## src/rtl/mux_scan_n_if.sv

```systemverilog
// Channel-mux bus: per-cycle controls and packed channel data in,
// registered selected data with its channel tag out.
interface mux_scan_n_if #(
    parameter int N_CH = 8,
    parameter int W    = 1
);
    localparam int SELW = (N_CH > 2) ? $clog2(N_CH) : 1;

    logic              en;
    logic              mode;
    logic [SELW-1:0]   sel;
    logic [N_CH*W-1:0] din;
    logic [W-1:0]      f;
    logic [SELW-1:0]   ch;
    logic              ch_valid;
    logic              wrap;

    modport master (output en, mode, sel, din, input f, ch, ch_valid, wrap);
    modport slave  (input en, mode, sel, din, output f, ch, ch_valid, wrap);
endinterface

```

## src/rtl/mux_scan_n.sv

```systemverilog
// Registered N-channel, W-bit mux with manual select and a round-robin
// auto-scan that dwells DWELL enabled cycles on each channel.
module mux_scan_n #(
    parameter int N_CH  = 8,
    parameter int W     = 1,
    parameter int DWELL = 4
) (
    input  logic         clk,
    input  logic         rst,
    mux_scan_n_if.slave  bus
);
    localparam int              SELW      = (N_CH > 2) ? $clog2(N_CH) : 1;
    localparam int              NPAD      = 1 << SELW;
    localparam logic [SELW-1:0] LAST      = SELW'(N_CH - 1);
    localparam logic [15:0]     DWELL_END = 16'(DWELL - 1);

    logic [SELW-1:0]           ch_q;
    logic [15:0]               dwell_q;
    logic [W-1:0]              f_q;
    logic                      valid_q;
    logic                      wrap_q;

    // Channel table padded to a power of two; unused slots read as zero.
    logic [NPAD-1:0][W-1:0]    chans;
    logic                      sel_ok;
    logic                      dwell_end;
    logic [SELW-1:0]           nxt_ch;

    always_comb begin
        chans = '0;
        for (int k = 0; k < N_CH; k++) chans[k] = bus.din[k*W +: W];
        sel_ok    = (32'(bus.sel) < N_CH);
        dwell_end = (dwell_q == DWELL_END);
        nxt_ch    = (ch_q == LAST) ? '0 : ch_q + 1'b1;
    end

    always_ff @(posedge clk) begin
        if (rst) begin
            ch_q    <= '0;
            dwell_q <= '0;
            f_q     <= '0;
            valid_q <= 1'b0;
            wrap_q  <= 1'b0;
        end else if (!bus.en) begin
            // Scan position freezes; only the visible outputs go quiet.
            f_q     <= '0;
            valid_q <= 1'b0;
            wrap_q  <= 1'b0;
        end else if (!bus.mode) begin
            dwell_q <= '0;
            wrap_q  <= 1'b0;
            if (sel_ok) begin
                ch_q    <= bus.sel;
                f_q     <= chans[bus.sel];
                valid_q <= 1'b1;
            end else begin
                f_q     <= '0;
                valid_q <= 1'b0;
            end
        end else if (dwell_end) begin
            dwell_q <= '0;
            ch_q    <= nxt_ch;
            wrap_q  <= (ch_q == LAST);
            f_q     <= chans[nxt_ch];
            valid_q <= 1'b1;
        end else begin
            // Data is resampled every cycle of the dwell, not latched once.
            dwell_q <= dwell_q + 16'd1;
            wrap_q  <= 1'b0;
            f_q     <= chans[ch_q];
            valid_q <= 1'b1;
        end
    end

    assign bus.f        = f_q;
    assign bus.ch       = ch_q;
    assign bus.ch_valid = valid_q;
    assign bus.wrap     = wrap_q;
endmodule

```

## src/flat_wrapper.sv

```systemverilog
// flat-port wrapper written by rule: the top's interface ports become plain ports
module mux_scan_n_flat 
#(
    parameter int N_CH  = 8,
    parameter int W     = 1,
    parameter int DWELL = 4
)
  (clk, rst, bus_en, bus_mode, bus_sel, bus_din, bus_f, bus_ch, bus_ch_valid, bus_wrap);
  mux_scan_n_if #(.N_CH(N_CH), .W(W)) bus_i ();
  input  logic clk;
  input  logic rst;
  input wire logic [$bits(bus_i.en)-1:0] bus_en;
  input wire logic [$bits(bus_i.mode)-1:0] bus_mode;
  input wire logic [$bits(bus_i.sel)-1:0] bus_sel;
  input wire logic [$bits(bus_i.din)-1:0] bus_din;
  output wire logic [$bits(bus_i.f)-1:0] bus_f;
  output wire logic [$bits(bus_i.ch)-1:0] bus_ch;
  output wire logic [$bits(bus_i.ch_valid)-1:0] bus_ch_valid;
  output wire logic [$bits(bus_i.wrap)-1:0] bus_wrap;
  assign bus_i.en = bus_en;
  assign bus_i.mode = bus_mode;
  assign bus_i.sel = bus_sel;
  assign bus_i.din = bus_din;
  assign bus_f = bus_i.f;
  assign bus_ch = bus_i.ch;
  assign bus_ch_valid = bus_i.ch_valid;
  assign bus_wrap = bus_i.wrap;
  mux_scan_n #(.N_CH(N_CH), .W(W), .DWELL(DWELL)) u_core (.clk(clk), .rst(rst), .bus(bus_i));
endmodule
```

## config.mk

```make
export PLATFORM = ihp-sg13g2
export DESIGN_NAME = mux_scan_n_flat
export DESIGN_NICKNAME = d
export VERILOG_FILES = /design/src/rtl/mux_scan_n_if.sv /design/src/rtl/mux_scan_n.sv /design/src/flat_wrapper.sv
export SDC_FILE = /design/constraint.sdc
export NUM_CORES = 1
export LEC_CHECK = 0
export BUFFER_PORTS_ARGS = -buffer_cell sg13g2_buf_1
export CAP_MARGIN = 20
export CORE_ASPECT_RATIO = 0.7
export CORE_MARGIN = 22
export CORE_UTILIZATION = 31
export CTS_CLUSTER_DIAMETER = 50
export CTS_CLUSTER_SIZE = 5
export DETAILED_ROUTE_END_ITERATION = 8
export MAX_ROUTING_LAYER = Metal4
export SLEW_MARGIN = 30
export SYNTH_ARGS = -nofsm -noshare
export SYNTH_HDL_FRONTEND = slang
export SYNTH_SLANG_ARGS = --single-unit
```

## constraint.sdc

```tcl
create_clock -name clk -period 1.27 [get_ports clk]
set_input_delay 0.254 -clock clk [delete_from_list [all_inputs] [get_ports clk]]
set_output_delay 0.254 -clock clk [all_outputs]
set_load 0.01 [all_outputs]
```

==> run_summary.xml, run 1 <==
<?xml version="1.0" encoding="UTF-8"?>
<metrics>
  <group name="run_status">
    <metric name="outcome" unit="">finished, final reports clean</metric>
  </group>
  <group name="sta">
    <metric name="grt_setup_unrepaired" unit="">no</metric>
    <metric name="timing.hold.ws" unit="ps">336</metric>
    <metric name="timing.final.crit_share" unit="%">91.7</metric>
    <metric name="final_max_slew_viol_count" unit="">0</metric>
    <metric name="post-route-worst-setup-slack" unit="ps">106</metric>
    <metric name="report.final.hold_viol_count" unit="">0</metric>
    <metric name="timing.setup.tns" unit="ps">0</metric>
    <metric name="fin_worst_skew" unit="ps">3.91</metric>
    <metric name="number_of_max_fanout_violations_in_the_final_report" unit="">0</metric>
    <metric name="tightest_slew" unit="ps">205</metric>
    <metric name="timing.fmax" unit="MHz">859</metric>
    <metric name="max-slew-margin-rel" unit="%">91.8</metric>
    <metric name="period_needed" unit="ps">1160</metric>
    <metric name="final_setup_violating_endpoints" unit="">0</metric>
  </group>
  <group name="die">
    <metric name="design.core.area" unit="µm²">7650</metric>
    <metric name="die_area" unit="µm²">18000</metric>
    <metric name="row_count" unit="">19</metric>
    <metric name="die_y" unit="µm">119</metric>
    <metric name="io_pins" unit="">21</metric>
    <metric name="die_w" unit="µm">151</metric>
    <metric name="nWellTaps" unit="">0</metric>
    <metric name="starting_density_of_the_core" unit="%">32.5</metric>
  </group>
  <group name="synthesis">
    <metric name="synth_flop_cell" unit="">dfrbpq_1</metric>
    <metric name="syn-mean-instance-area" unit="µm²">16.1</metric>
    <metric name="netlist_top_cells_count" unit="">dfrbpq_1 (22), nor2_1 (20), a21oi_1 (13)</metric>
    <metric name="synth.distinct_cells" unit="">29</metric>
    <metric name="postSynthRegisterBits" unit="">22</metric>
    <metric name="yosysSeqAreaShare" unit="%">43.4</metric>
    <metric name="synth_top_area_cell" unit="">dfrbpq_1</metric>
    <metric name="syn-instance-count" unit="">154</metric>
    <metric name="synth_warnings" unit="">1</metric>
    <metric name="yosysMostFrequentCell" unit="">dfrbpq_1</metric>
    <metric name="syn-cell-area" unit="µm²">2490</metric>
    <metric name="synth_top_area_share" unit="%">43.4</metric>
    <metric name="netlist_top_cells_area" unit="">dfrbpq_1 (43%), mux4_1 (7.7%), nor2_1 (5.8%)</metric>
  </group>
  <group name="power">
    <metric name="swShare" unit="%">16.5</metric>
    <metric name="fraction_of_power_consumed_by_the_clock_network" unit="%">22.2</metric>
    <metric name="power_switching" unit="µW">227</metric>
    <metric name="share_comb_of_total_power" unit="%">8.5</metric>
    <metric name="internal_power" unit="mW">1.15</metric>
    <metric name="power.sequential.fraction" unit="%">69.4</metric>
    <metric name="vdd_ir_drop_max" unit="V">0.00401</metric>
    <metric name="power_leakage" unit="nW">301</metric>
    <metric name="total_power" unit="mW">1.38</metric>
    <metric name="power.density_cell_area" unit="nW/µm²">467</metric>
  </group>
  <group name="drt">
    <metric name="remaining_drc_errors" unit="">0</metric>
    <metric name="post_drt_wl_per_cell" unit="µm">21.9</metric>
    <metric name="route.metal4.wl" unit="µm">42</metric>
    <metric name="wl_metal2" unit="µm">2350</metric>
    <metric name="viasPerCell" unit="">5.63</metric>
    <metric name="detail_route.first_pass.iterations" unit="">4</metric>
    <metric name="overall_routed_net_length" unit="µm">4640</metric>
    <metric name="detail_route.iter0.violations" unit="">56</metric>
    <metric name="vias" unit="">1194</metric>
    <metric name="route.antenna.remaining_nets" unit="">0</metric>
    <metric name="detailroute.wirelength.metal3" unit="µm">2240</metric>
  </group>
  <group name="clocking">
    <metric name="cts_made_buffers" unit="">5</metric>
    <metric name="cts_htree_levels" unit="">2</metric>
    <metric name="worst_setup_hold_path_clk_slew" unit="ps">50</metric>
    <metric name="cts_sinks" unit="">22</metric>
    <metric name="ctsRootBufferMaster" unit="">buf_4</metric>
    <metric name="worstSkewPairLatency" unit="ps">190</metric>
    <metric name="tritoncts" unit="">done</metric>
    <metric name="clock_path_buffers" unit="">2</metric>
  </group>
  <group name="cells_and_area">
    <metric name="syn_to_final_growth" unit="%">18.5</metric>
    <metric name="antennaDiodeCount" unit="">0</metric>
    <metric name="fraction_of_layout_cells_with_a_size_suffix_above_1" unit="%">6.13</metric>
    <metric name="stdcell_count" unit="">212</metric>
    <metric name="final_net_count" unit="">227</metric>
    <metric name="post-route-util" unit="%">38.5</metric>
    <metric name="final_cell_area" unit="µm²">2950</metric>
  </group>
  <group name="place">
    <metric name="io_buffer_count" unit="">20</metric>
    <metric name="gp_routability_congestion" unit="">0.564</metric>
    <metric name="half_perimeter_wire_length_after_detailed_placement" unit="µm">3750</metric>
    <metric name="placed_cell_area" unit="µm²">2850</metric>
    <metric name="place_worst_setup_slack" unit="ps">59.2</metric>
    <metric name="placed_cells_incl_taps" unit="">204</metric>
  </group>
  <group name="grt">
    <metric name="grt_use_total" unit="%">5.18</metric>
    <metric name="initial_antenna_violation_count" unit="">0</metric>
    <metric name="globalRoute.totalOverflow" unit="">0</metric>
    <metric name="global_route_wire_length_before_repair" unit="µm">7630</metric>
    <metric name="pin_count_of_the_biggest_net_entering_global_routing" unit="">9</metric>
    <metric name="grt_pass1_vias" unit="">1321</metric>
  </group>
  <group name="setup_path">
    <metric name="critical_path_required" unit="ps">1340</metric>
    <metric name="sort_of_element_at_the_end_of_the_critical_path" unit="">flop</metric>
    <metric name="criticalPathCategory" unit="">reg2reg</metric>
    <metric name="cp_data_arrival_time" unit="ps">1240</metric>
    <metric name="path_max_fanout" unit="">8</metric>
    <metric name="timing.critical_path.from_type" unit="">flop</metric>
  </group>
  <group name="worst_hold_path">
    <metric name="min_path_type" unit="">in2reg</metric>
  </group>
  <group name="flow_run">
    <metric name="maxCapViolations" unit="">0</metric>
  </group>
</metrics>
==> routing by layer <==
metal   GRT usage, %  up-vias  part of all wire, %
Metal4             0        0                 0.91
Metal1             -      663                    -
Metal5             -        -                    0
Metal3          6.77        8                   48
Metal2          8.31      523                   51
==> worst paths after layout <==
check | from | cells after the start | slack [ps] | end
setup reg to reg | u_core.dwell_q[5]$_SDFFE_PP0P_ | 6 | 110 | u_core.bus.ch[2]$_SDFFE_PP0P_
hold / removal | bus_en | 4 | 340 | u_core.dwell_q[3]$_SDFFE_PP0P_
hold reg to reg | u_core.dwell_q[14]$_SDFFE_PP0P_ | 2 | 360 | u_core.dwell_q[14]$_SDFFE_PP0P_
setup / recovery | u_core.dwell_q[5]$_SDFFE_PP0P_ | 6 | 110 | u_core.bus.ch[2]$_SDFFE_PP0P_
==> logic make-up after synthesis <==
group	Yosys count	share of synthesized area, %
compound gates	30	11.7
xor+xnor	7	4.09
buf+inv	15	4.01
flops	22	43.4
mux	9	10.6
other cells	1	0.292
simple gates	70	25.9
==> cell usage in the layout (no fill, tap or decap), types with 5 or more instances in the layout <==
| cell type | n |
|---|---|
| buf_1 | 35 |
| dfrbpq_1 | 22 |
| tiehi | 22 |
| nor2_1 | 20 |
| a21oi_1 | 13 |
| inv_1 | 9 |
| nand2_1 | 9 |
| o21ai_1 | 9 |
| nand4_1 | 6 |
| nand3_1 | 6 |
| buf_4 | 6 |
| a22oi_1 | 5 |
| mux4_1 | 5 |
==> cell type report <==
cell class	count	area, µm²
tie cells	22	160
repair buffers	38	287
fillers	505	4710
inverters	7	38.1
flip-flops and latches	22	1080
clock buffers	5	72.6
clock inverters	2	10.9
multi-input cells	116	1300
==> what timing repair did <==
item	CTS	global route
gates resized for setup	0	2
setup buffers	0	1
hold buffers	0	0
setup endpoints to repair	0	6
==> registers in the layout (all words and copies together), names as in the netlist <==
signal	cells
u_core.dwell_q	16
u_core.bus.ch_valid	1
u_core.bus.wrap	1
u_core.bus.ch	3
u_core.bus.f	1
==> power groups by stage <==
stage | combinational (mW) | sequential (mW) | clock (mW)
after floorplan | 0.0750 | 0.966 | 0
after global placement | 0.115 | 0.967 | 0
after detailed placement | 0.115 | 0.967 | 0
after CTS | 0.116 | 0.954 | 0.319
after global routing | 0.130 | 0.954 | 0.341
final | 0.116 | 0.955 | 0.305
==> critical path, stage by stage (launching register included) <==
cell and delay, ps:
dfrbpq_1 210, or4_1 220, nor3_1 100, nand4_1 160, buf_4 140, nor4_1 160
nor3_1 60
No activity file was read; power rests on OpenSTA's default activity.
==> run 2: changes to the inputs <==
--- a/config.mk
+++ b/config.mk
@@ -5,13 +5,14 @@
 export SDC_FILE = /design/constraint.sdc
 export NUM_CORES = 1
 export LEC_CHECK = 0
+export ABC_AREA = 1
 export BUFFER_PORTS_ARGS = -buffer_cell sg13g2_buf_1
 export CAP_MARGIN = 20
 export CORE_ASPECT_RATIO = 0.7
 export CORE_MARGIN = 22
 export CORE_UTILIZATION = 31
 export CTS_CLUSTER_DIAMETER = 50
-export CTS_CLUSTER_SIZE = 5
+export CTS_CLUSTER_SIZE = 8
 export DETAILED_ROUTE_END_ITERATION = 8
 export MAX_ROUTING_LAYER = Metal4
 export SLEW_MARGIN = 30
==> constraint.sdc (replaced) <==
create_clock -name clk -period 1.27 [get_ports clk]
set_input_delay 0.254 -clock clk [delete_from_list [all_inputs] [get_ports clk]]
set_output_delay 0.254 -clock clk [all_outputs]
set_load 0.005 [all_outputs]
==> run 2 against run 1 <==
Sequential share of layout area grew 0.41 points. Sequential power grew 0.5%. Clock power is essentially flat. Flip-flop and latch count is the same. Worst hold slack lost 55 ps. Via count grew 17%.
==> run_summary.xml, run 2 <==
<?xml version="1.0" encoding="UTF-8"?>
<metrics>
  <group name="run_status">
    <metric name="outcome" unit="">finished, final reports clean</metric>
  </group>
  <group name="setup_path">
    <metric name="critical_path.reg2reg.startpoint" unit="">u_core.dwell_q[5]$_SDFFE_PP0P_</metric>
    <metric name="cp_data_arrival_time" unit="ps">1220</metric>
    <metric name="criticalPathCategory" unit="">reg2reg</metric>
    <metric name="crit_chain" unit="">nand2_1, nor2_2, nand4_1, nor3_2, nand3_1, nor2_2, nand2_2, nand2b_2, nor2b_2</metric>
    <metric name="worstSetupStartpoint" unit="">u_core.dwell_q[5]$_SDFFE_PP0P_</metric>
    <metric name="timing.critical_path.max_delay_family" unit="">simple AND/OR/NAND/NOR gates</metric>
    <metric name="path_buf_inv" unit="">0</metric>
    <metric name="sort_of_element_at_the_end_of_the_critical_path" unit="">flop</metric>
    <metric name="critical_path_required" unit="ps">1350</metric>
    <metric name="timing.critical_path.from_type" unit="">flop</metric>
    <metric name="slowest_stage" unit="">dfrbpq_2</metric>
    <metric name="path_max_fanout" unit="">3</metric>
    <metric name="cp_slowest_stage_delay" unit="ps">200</metric>
    <metric name="cpMostUsedCell" unit="">nor2_2</metric>
  </group>
  <group name="synthesis">
    <metric name="netlist_top_cells_area" unit="">dfrbpq_1 (44%), a21oi_1 (7.0%), nand2_1 (6.5%)</metric>
    <metric name="synth_compound_gate_area_share" unit="%">16.2</metric>
    <metric name="netlist_top_cells_count" unit="">inv_1 (26), dfrbpq_1 (22), nand2_1 (22)</metric>
    <metric name="synth_flop_cell" unit="">dfrbpq_1</metric>
    <metric name="synth_top_area_share" unit="%">43.9</metric>
    <metric name="post_synth_and_or_nand_nor_area_fraction" unit="%">32.3</metric>
    <metric name="yosys-mux-area-fraction" unit="%">0</metric>
    <metric name="postSynthRegisterBits" unit="">22</metric>
    <metric name="yosysSeqAreaShare" unit="%">43.9</metric>
    <metric name="synth_comb_area_leader" unit="">simple AND/OR/NAND/NOR gates</metric>
    <metric name="syn-mean-instance-area" unit="µm²">13.3</metric>
    <metric name="synth_warnings" unit="">1</metric>
    <metric name="syn-instance-count" unit="">184</metric>
    <metric name="synth_top_area_cell" unit="">dfrbpq_1</metric>
    <metric name="syn-cell-area" unit="µm²">2450</metric>
    <metric name="yosysMostFrequentCell" unit="">inv_1</metric>
    <metric name="synth.distinct_cells" unit="">26</metric>
    <metric name="yosys.area_share.xor_xnor" unit="%">0.592</metric>
  </group>
  <group name="sta">
    <metric name="fin_worst_skew" unit="ps">7.94</metric>
    <metric name="tightest_slew" unit="ps">215</metric>
    <metric name="timing.hold.ws" unit="ps">281</metric>
    <metric name="post-route-worst-setup-slack" unit="ps">125</metric>
    <metric name="timing.final.crit_share" unit="%">90.2</metric>
    <metric name="report.final.hold_viol_count" unit="">0</metric>
    <metric name="grt_setup_unrepaired" unit="">yes</metric>
    <metric name="max-slew-margin-rel" unit="%">91.4</metric>
    <metric name="timing.fmax" unit="MHz">873</metric>
    <metric name="final_setup_violating_endpoints" unit="">0</metric>
    <metric name="number_of_max_fanout_violations_in_the_final_report" unit="">0</metric>
    <metric name="timing.setup.tns" unit="ps">0</metric>
    <metric name="period_needed" unit="ps">1150</metric>
    <metric name="final_max_slew_viol_count" unit="">0</metric>
  </group>
  <group name="cells_and_area">
    <metric name="syn_to_final_growth" unit="%">20.2</metric>
    <metric name="fraction_of_layout_cells_with_a_size_suffix_above_1" unit="%">9.84</metric>
    <metric name="largest_reg_flops" unit="">16</metric>
    <metric name="layout.cells.most_common_list" unit="">buf_1 (34), inv_1 (28), nand2_1 (22), tiehi (22), a21oi_1 (19)</metric>
    <metric name="stdcell_count" unit="">244</metric>
    <metric name="final_common_cell" unit="">buf_1</metric>
    <metric name="antennaDiodeCount" unit="">0</metric>
    <metric name="final_net_count" unit="">259</metric>
    <metric name="registers.top_by_ff_count" unit="">u_core.dwell_q</metric>
  </group>
  <group name="power">
    <metric name="power.density_cell_area" unit="nW/µm²">467</metric>
    <metric name="total_power" unit="mW">1.38</metric>
    <metric name="vdd_ir_drop_max" unit="V">0.00299</metric>
    <metric name="power_leakage" unit="nW">293</metric>
  </group>
  <group name="drt">
    <metric name="remaining_drc_errors" unit="">0</metric>
    <metric name="wl_metal2" unit="µm">2480</metric>
    <metric name="route.antenna.remaining_nets" unit="">0</metric>
    <metric name="detail_route.first_pass.iterations" unit="">4</metric>
    <metric name="detailroute.wirelength.metal3" unit="µm">2270</metric>
    <metric name="overall_routed_net_length" unit="µm">4840</metric>
    <metric name="viasPerCell" unit="">5.72</metric>
    <metric name="post_drt_wl_per_cell" unit="µm">19.8</metric>
    <metric name="vias" unit="">1395</metric>
    <metric name="route.metal4.wl" unit="µm">91</metric>
    <metric name="detail_route.iter0.violations" unit="">70</metric>
  </group>
  <group name="place">
    <metric name="place_worst_setup_slack" unit="ps">-4.15</metric>
    <metric name="half_perimeter_wire_length_after_detailed_placement" unit="µm">3870</metric>
    <metric name="gp_routability_congestion" unit="">0.559</metric>
    <metric name="placed_cells_incl_taps" unit="">233</metric>
    <metric name="io_buffer_count" unit="">20</metric>
  </group>
  <group name="clocking">
    <metric name="cts_sinks" unit="">22</metric>
    <metric name="tritoncts" unit="">done</metric>
    <metric name="worstSkewPairLatency" unit="ps">190</metric>
    <metric name="ctsRootBufferMaster" unit="">buf_4</metric>
    <metric name="clock_path_buffers" unit="">2</metric>
    <metric name="post_cts_hold_buffer_count" unit="">0</metric>
    <metric name="cts_htree_levels" unit="">2</metric>
    <metric name="cts_made_buffers" unit="">5</metric>
    <metric name="worst_setup_hold_path_clk_slew" unit="ps">50</metric>
  </group>
  <group name="die">
    <metric name="design.core.area" unit="µm²">7620</metric>
    <metric name="die_y" unit="µm">118</metric>
    <metric name="row_count" unit="">19</metric>
    <metric name="nWellTaps" unit="">0</metric>
    <metric name="die_w" unit="µm">150</metric>
    <metric name="io_pins" unit="">21</metric>
    <metric name="starting_density_of_the_core" unit="%">32.2</metric>
    <metric name="die_area" unit="µm²">17800</metric>
  </group>
  <group name="grt">
    <metric name="global_route_wire_length_before_repair" unit="µm">7910</metric>
    <metric name="grt_pass1_vias" unit="">1367</metric>
    <metric name="grt_use_total" unit="%">5.42</metric>
    <metric name="pin_count_of_the_biggest_net_entering_global_routing" unit="">8</metric>
    <metric name="initial_antenna_violation_count" unit="">0</metric>
    <metric name="globalRoute.totalOverflow" unit="">0</metric>
  </group>
  <group name="worst_hold_path">
    <metric name="min_path_type" unit="">in2reg</metric>
    <metric name="hold_start" unit="">rst</metric>
  </group>
  <group name="flow_run">
    <metric name="maxCapViolations" unit="">0</metric>
  </group>
</metrics>
run 2: cell count changes after synthesis, sizes merged, moves of 6 or more:
cell / change
nand2: +16
nand3: +7
a21oi: +6
inv: +20
buf: -6
run 2: area by class of cell:
class,count,area [µm²]
fillers,529,4670
multi-input cells,132,1220
flip-flops and latches,22,1090
repair buffers,34,247
tie cells,22,160
inverters,27,149
clock buffers,5,72.6
clock inverters,2,10.9
run 2: timing repair:
action,in CTS,in global routing
gates resized for setup,1,8
pin swaps,0,5
setup buffers,0,4
setup endpoints to repair,2,5
hold endpoints to repair,0,0
run 2: layer usage:
metal	track usage, %	vias up	share of wire (%)
Metal5	-	-	0
Metal4	0	0	1.9
Metal3	6.80	32	47
Metal2	9.05	627	51
Metal1	-	736	-
run 2: worst paths after layout:
kind                                     endpoint  slack [ps]  depth (start not counted)
setup / recovery  u_core.dwell_q[14]$_SDFFE_PP0P_         120                          9
hold / removal     u_core.dwell_q[0]$_SDFFE_PP0P_         280                          2
setup reg to reg  u_core.dwell_q[14]$_SDFFE_PP0P_         120                          9
hold reg to reg    u_core.dwell_q[3]$_SDFFE_PP0P_         330                          2
run 2: through the flow:
| step | util, % | instance area, µm² |
|---|---|---|
| finish | 38.7 | 2950 |
| global route | 38.7 | 2950 |
| CTS | 38.0 | 2900 |
| detailed placement | 36.9 | 2810 |
| global placement | 36.9 | 2810 |
| floorplan | - | 2610 |
run 2: kinds of logic after synthesis:
| family | count (synthesis) |
|---|---|
| flops | 22 |
| compound gates | 41 |
| xor+xnor | 1 |
| buf+inv | 29 |
| simple gates | 90 |
| other cells | 1 |
run 2: where the power goes:
group          switching (mW)  internal [mW]  total (mW)
registers             0.00817          0.951       0.960
clock network           0.154          0.150       0.304
logic                  0.0737         0.0395       0.113
==> run 3: changes to the inputs <==
--- a/config.mk
+++ b/config.mk
@@ -15,6 +15,7 @@
 export CTS_CLUSTER_SIZE = 8
 export DETAILED_ROUTE_END_ITERATION = 8
 export MAX_ROUTING_LAYER = Metal4
+export RECOVER_POWER = 50
 export SLEW_MARGIN = 30
 export SYNTH_ARGS = -nofsm -noshare
 export SYNTH_HDL_FRONTEND = slang
==> run 3 against run 2 <==
First-iteration DRC count unchanged. Clock skew about the same. Highest routed layer unchanged. Final area is essentially flat. Critical path type unchanged. Count of clock-buffer cells in the layout did not move. Worst hold slack about the same. Fmax grew 0.38%. Routed wire length hardly changed. Power shrank 0.10%. Die area did not move. Combinational power barely moved. Clock power about the same.
==> run_summary.xml, run 3 (synthesis gave the netlist of run 2 again) <==
<?xml version="1.0" encoding="UTF-8"?>
<metrics>
  <group name="setup_path">
    <metric name="critical_path_required" unit="ps">1340</metric>
    <metric name="timing.critical_path.from_type" unit="">flop</metric>
    <metric name="crit_chain" unit="">nand2_1, nor2_2, nand4_1, nor3_2, nand3_1, nor2_2, nand2_2, nand2b_2, nor2b_2</metric>
    <metric name="slowest_stage" unit="">dfrbpq_2</metric>
    <metric name="timing.critical_path.max_delay_family" unit="">simple AND/OR/NAND/NOR gates</metric>
    <metric name="criticalPathCategory" unit="">reg2reg</metric>
    <metric name="cpMostUsedCell" unit="">nor2_2</metric>
    <metric name="sort_of_element_at_the_end_of_the_critical_path" unit="">flop</metric>
    <metric name="path_buf_inv" unit="">0</metric>
    <metric name="cp_slowest_stage_delay" unit="ps">200</metric>
    <metric name="path_max_fanout" unit="">3</metric>
    <metric name="cp_data_arrival_time" unit="ps">1220</metric>
  </group>
  <group name="die">
    <metric name="die_y" unit="µm">118</metric>
    <metric name="io_pins" unit="">21</metric>
    <metric name="die_area" unit="µm²">17800</metric>
    <metric name="design.core.area" unit="µm²">7620</metric>
    <metric name="nWellTaps" unit="">0</metric>
    <metric name="die_w" unit="µm">150</metric>
    <metric name="row_count" unit="">19</metric>
    <metric name="starting_density_of_the_core" unit="%">32.2</metric>
  </group>
  <group name="cells_and_area">
    <metric name="layout.cells.most_common_list" unit="">buf_1 (34), inv_1 (29), nand2_1 (22), tiehi (22), a21oi_1 (19)</metric>
    <metric name="final_cell_area" unit="µm²">2950</metric>
    <metric name="largest_reg_flops" unit="">16</metric>
    <metric name="syn_to_final_growth" unit="%">20.1</metric>
    <metric name="registers.top_by_ff_count" unit="">u_core.dwell_q</metric>
    <metric name="final_common_cell" unit="">buf_1</metric>
    <metric name="fraction_of_layout_cells_with_a_size_suffix_above_1" unit="%">9.43</metric>
    <metric name="post-route-util" unit="%">38.7</metric>
    <metric name="antennaDiodeCount" unit="">0</metric>
    <metric name="final_net_count" unit="">259</metric>
  </group>
  <group name="sta">
    <metric name="max-slew-margin-rel" unit="%">91.4</metric>
    <metric name="grt_setup_unrepaired" unit="">yes</metric>
    <metric name="fin_worst_skew" unit="ps">7.69</metric>
    <metric name="timing.setup.tns" unit="ps">0</metric>
    <metric name="timing.hold.ws" unit="ps">281</metric>
    <metric name="number_of_max_fanout_violations_in_the_final_report" unit="">0</metric>
    <metric name="tightest_slew" unit="ps">216</metric>
    <metric name="final_max_slew_viol_count" unit="">0</metric>
    <metric name="report.final.hold_viol_count" unit="">0</metric>
    <metric name="final_setup_violating_endpoints" unit="">0</metric>
    <metric name="period_needed" unit="ps">1140</metric>
    <metric name="timing.final.crit_share" unit="%">89.8</metric>
    <metric name="timing.fmax" unit="MHz">877</metric>
  </group>
  <group name="power">
    <metric name="vdd_ir_drop_max" unit="V">0.00299</metric>
    <metric name="total_power" unit="mW">1.38</metric>
    <metric name="power_switching" unit="µW">235</metric>
    <metric name="power_leakage" unit="nW">293</metric>
    <metric name="internal_power" unit="mW">1.14</metric>
    <metric name="fraction_of_power_consumed_by_the_clock_network" unit="%">22.0</metric>
    <metric name="swShare" unit="%">17.1</metric>
    <metric name="power.density_cell_area" unit="nW/µm²">467</metric>
    <metric name="share_comb_of_total_power" unit="%">8.2</metric>
    <metric name="power.sequential.fraction" unit="%">69.7</metric>
  </group>
  <group name="clocking">
    <metric name="worstSkewPairLatency" unit="ps">190</metric>
    <metric name="cts_made_buffers" unit="">5</metric>
    <metric name="tritoncts" unit="">done</metric>
    <metric name="worst_setup_hold_path_clk_slew" unit="ps">50</metric>
    <metric name="post_cts_hold_buffer_count" unit="">0</metric>
    <metric name="clock_path_buffers" unit="">2</metric>
    <metric name="cts_sinks" unit="">22</metric>
    <metric name="ctsRootBufferMaster" unit="">buf_4</metric>
    <metric name="cts_htree_levels" unit="">2</metric>
  </group>
  <group name="place">
    <metric name="half_perimeter_wire_length_after_detailed_placement" unit="µm">3870</metric>
    <metric name="io_buffer_count" unit="">20</metric>
    <metric name="placed_cell_area" unit="µm²">2810</metric>
    <metric name="gp_routability_congestion" unit="">0.559</metric>
  </group>
  <group name="worst_hold_path">
    <metric name="min_path_type" unit="">in2reg</metric>
  </group>
  <group name="drt">
    <metric name="detail_route.iter0.violations" unit="">70</metric>
    <metric name="remaining_drc_errors" unit="">0</metric>
    <metric name="overall_routed_net_length" unit="µm">4840</metric>
    <metric name="detail_route.first_pass.iterations" unit="">4</metric>
    <metric name="viasPerCell" unit="">5.70</metric>
    <metric name="vias" unit="">1390</metric>
    <metric name="post_drt_wl_per_cell" unit="µm">19.8</metric>
    <metric name="route.antenna.remaining_nets" unit="">0</metric>
  </group>
  <group name="grt">
    <metric name="global_route_wire_length_before_repair" unit="µm">7910</metric>
    <metric name="grt_use_total" unit="%">5.42</metric>
    <metric name="initial_antenna_violation_count" unit="">0</metric>
    <metric name="pin_count_of_the_biggest_net_entering_global_routing" unit="">8</metric>
    <metric name="grt_pass1_vias" unit="">1367</metric>
    <metric name="globalRoute.totalOverflow" unit="">0</metric>
  </group>
  <group name="flow_run">
    <metric name="maxCapViolations" unit="">0</metric>
  </group>
  <group name="run_status">
    <metric name="outcome" unit="">finished, final reports clean</metric>
  </group>
</metrics>
==> run 3: final timing paths <==
kind / cells after the start / to / slack (ps) / startpoint
hold reg to reg: 2 / u_core.dwell_q[3]$_SDFFE_PP0P_ / 330 / u_core.dwell_q[3]$_SDFFE_PP0P_
hold / removal: 2 / u_core.dwell_q[0]$_SDFFE_PP0P_ / 280 / rst
setup reg to reg: 9 / u_core.dwell_q[14]$_SDFFE_PP0P_ / 130 / u_core.dwell_q[5]$_SDFFE_PP0P_
setup / recovery: 9 / u_core.dwell_q[14]$_SDFFE_PP0P_ / 130 / u_core.dwell_q[5]$_SDFFE_PP0P_
==> run 3: power by group through the flow <==
stage	clock, mW	combinational [mW]	sequential, mW
CTS	0.316	0.110	0.958
finish	0.303	0.113	0.960
global placement	0	0.108	0.970
floorplan	0	0.0666	0.968
global route	0.338	0.127	0.959
detailed placement	0	0.109	0.970
==> run 3: worst reg2reg max path: cells and delay by family, from the launching register on <==
family / cells / stage delay, ps
simple gates: 9 / 830
flops: 1 / 200
==> run 3: per-layer routing <==
layer,global-route usage (%),vias up,routed length [µm]
Metal5,-,-,0
Metal4,0,0,99
Metal3,6.80,30,2280
Metal2,9.05,624,2460
Metal1,-,736,-
==> run 3: repair_timing <==
item | in CTS | in global routing
pin swaps | 0 | 5
hold endpoints to repair | 0 | 0
setup buffers | 0 | 4
gates resized for setup | 1 | 8
setup endpoints to repair | 2 | 5
==> run 3: layout make-up <==
class                   count  area (µm²)
tie cells                  22         160
fillers                   530        4670
flip-flops and latches     22        1090
clock buffers               5        72.6
inverters                  27         147
clock inverters             2        10.9
multi-input cells         132        1220
repair buffers             34         247
==> run 3: metrics by stage <==
stage               setup WS, ps  cells
floorplan                    116    205
global placement            1.39    233
detailed placement         -4.15    233
CTS                         61.9    240
global route               -11.6    244
finish                       129    244
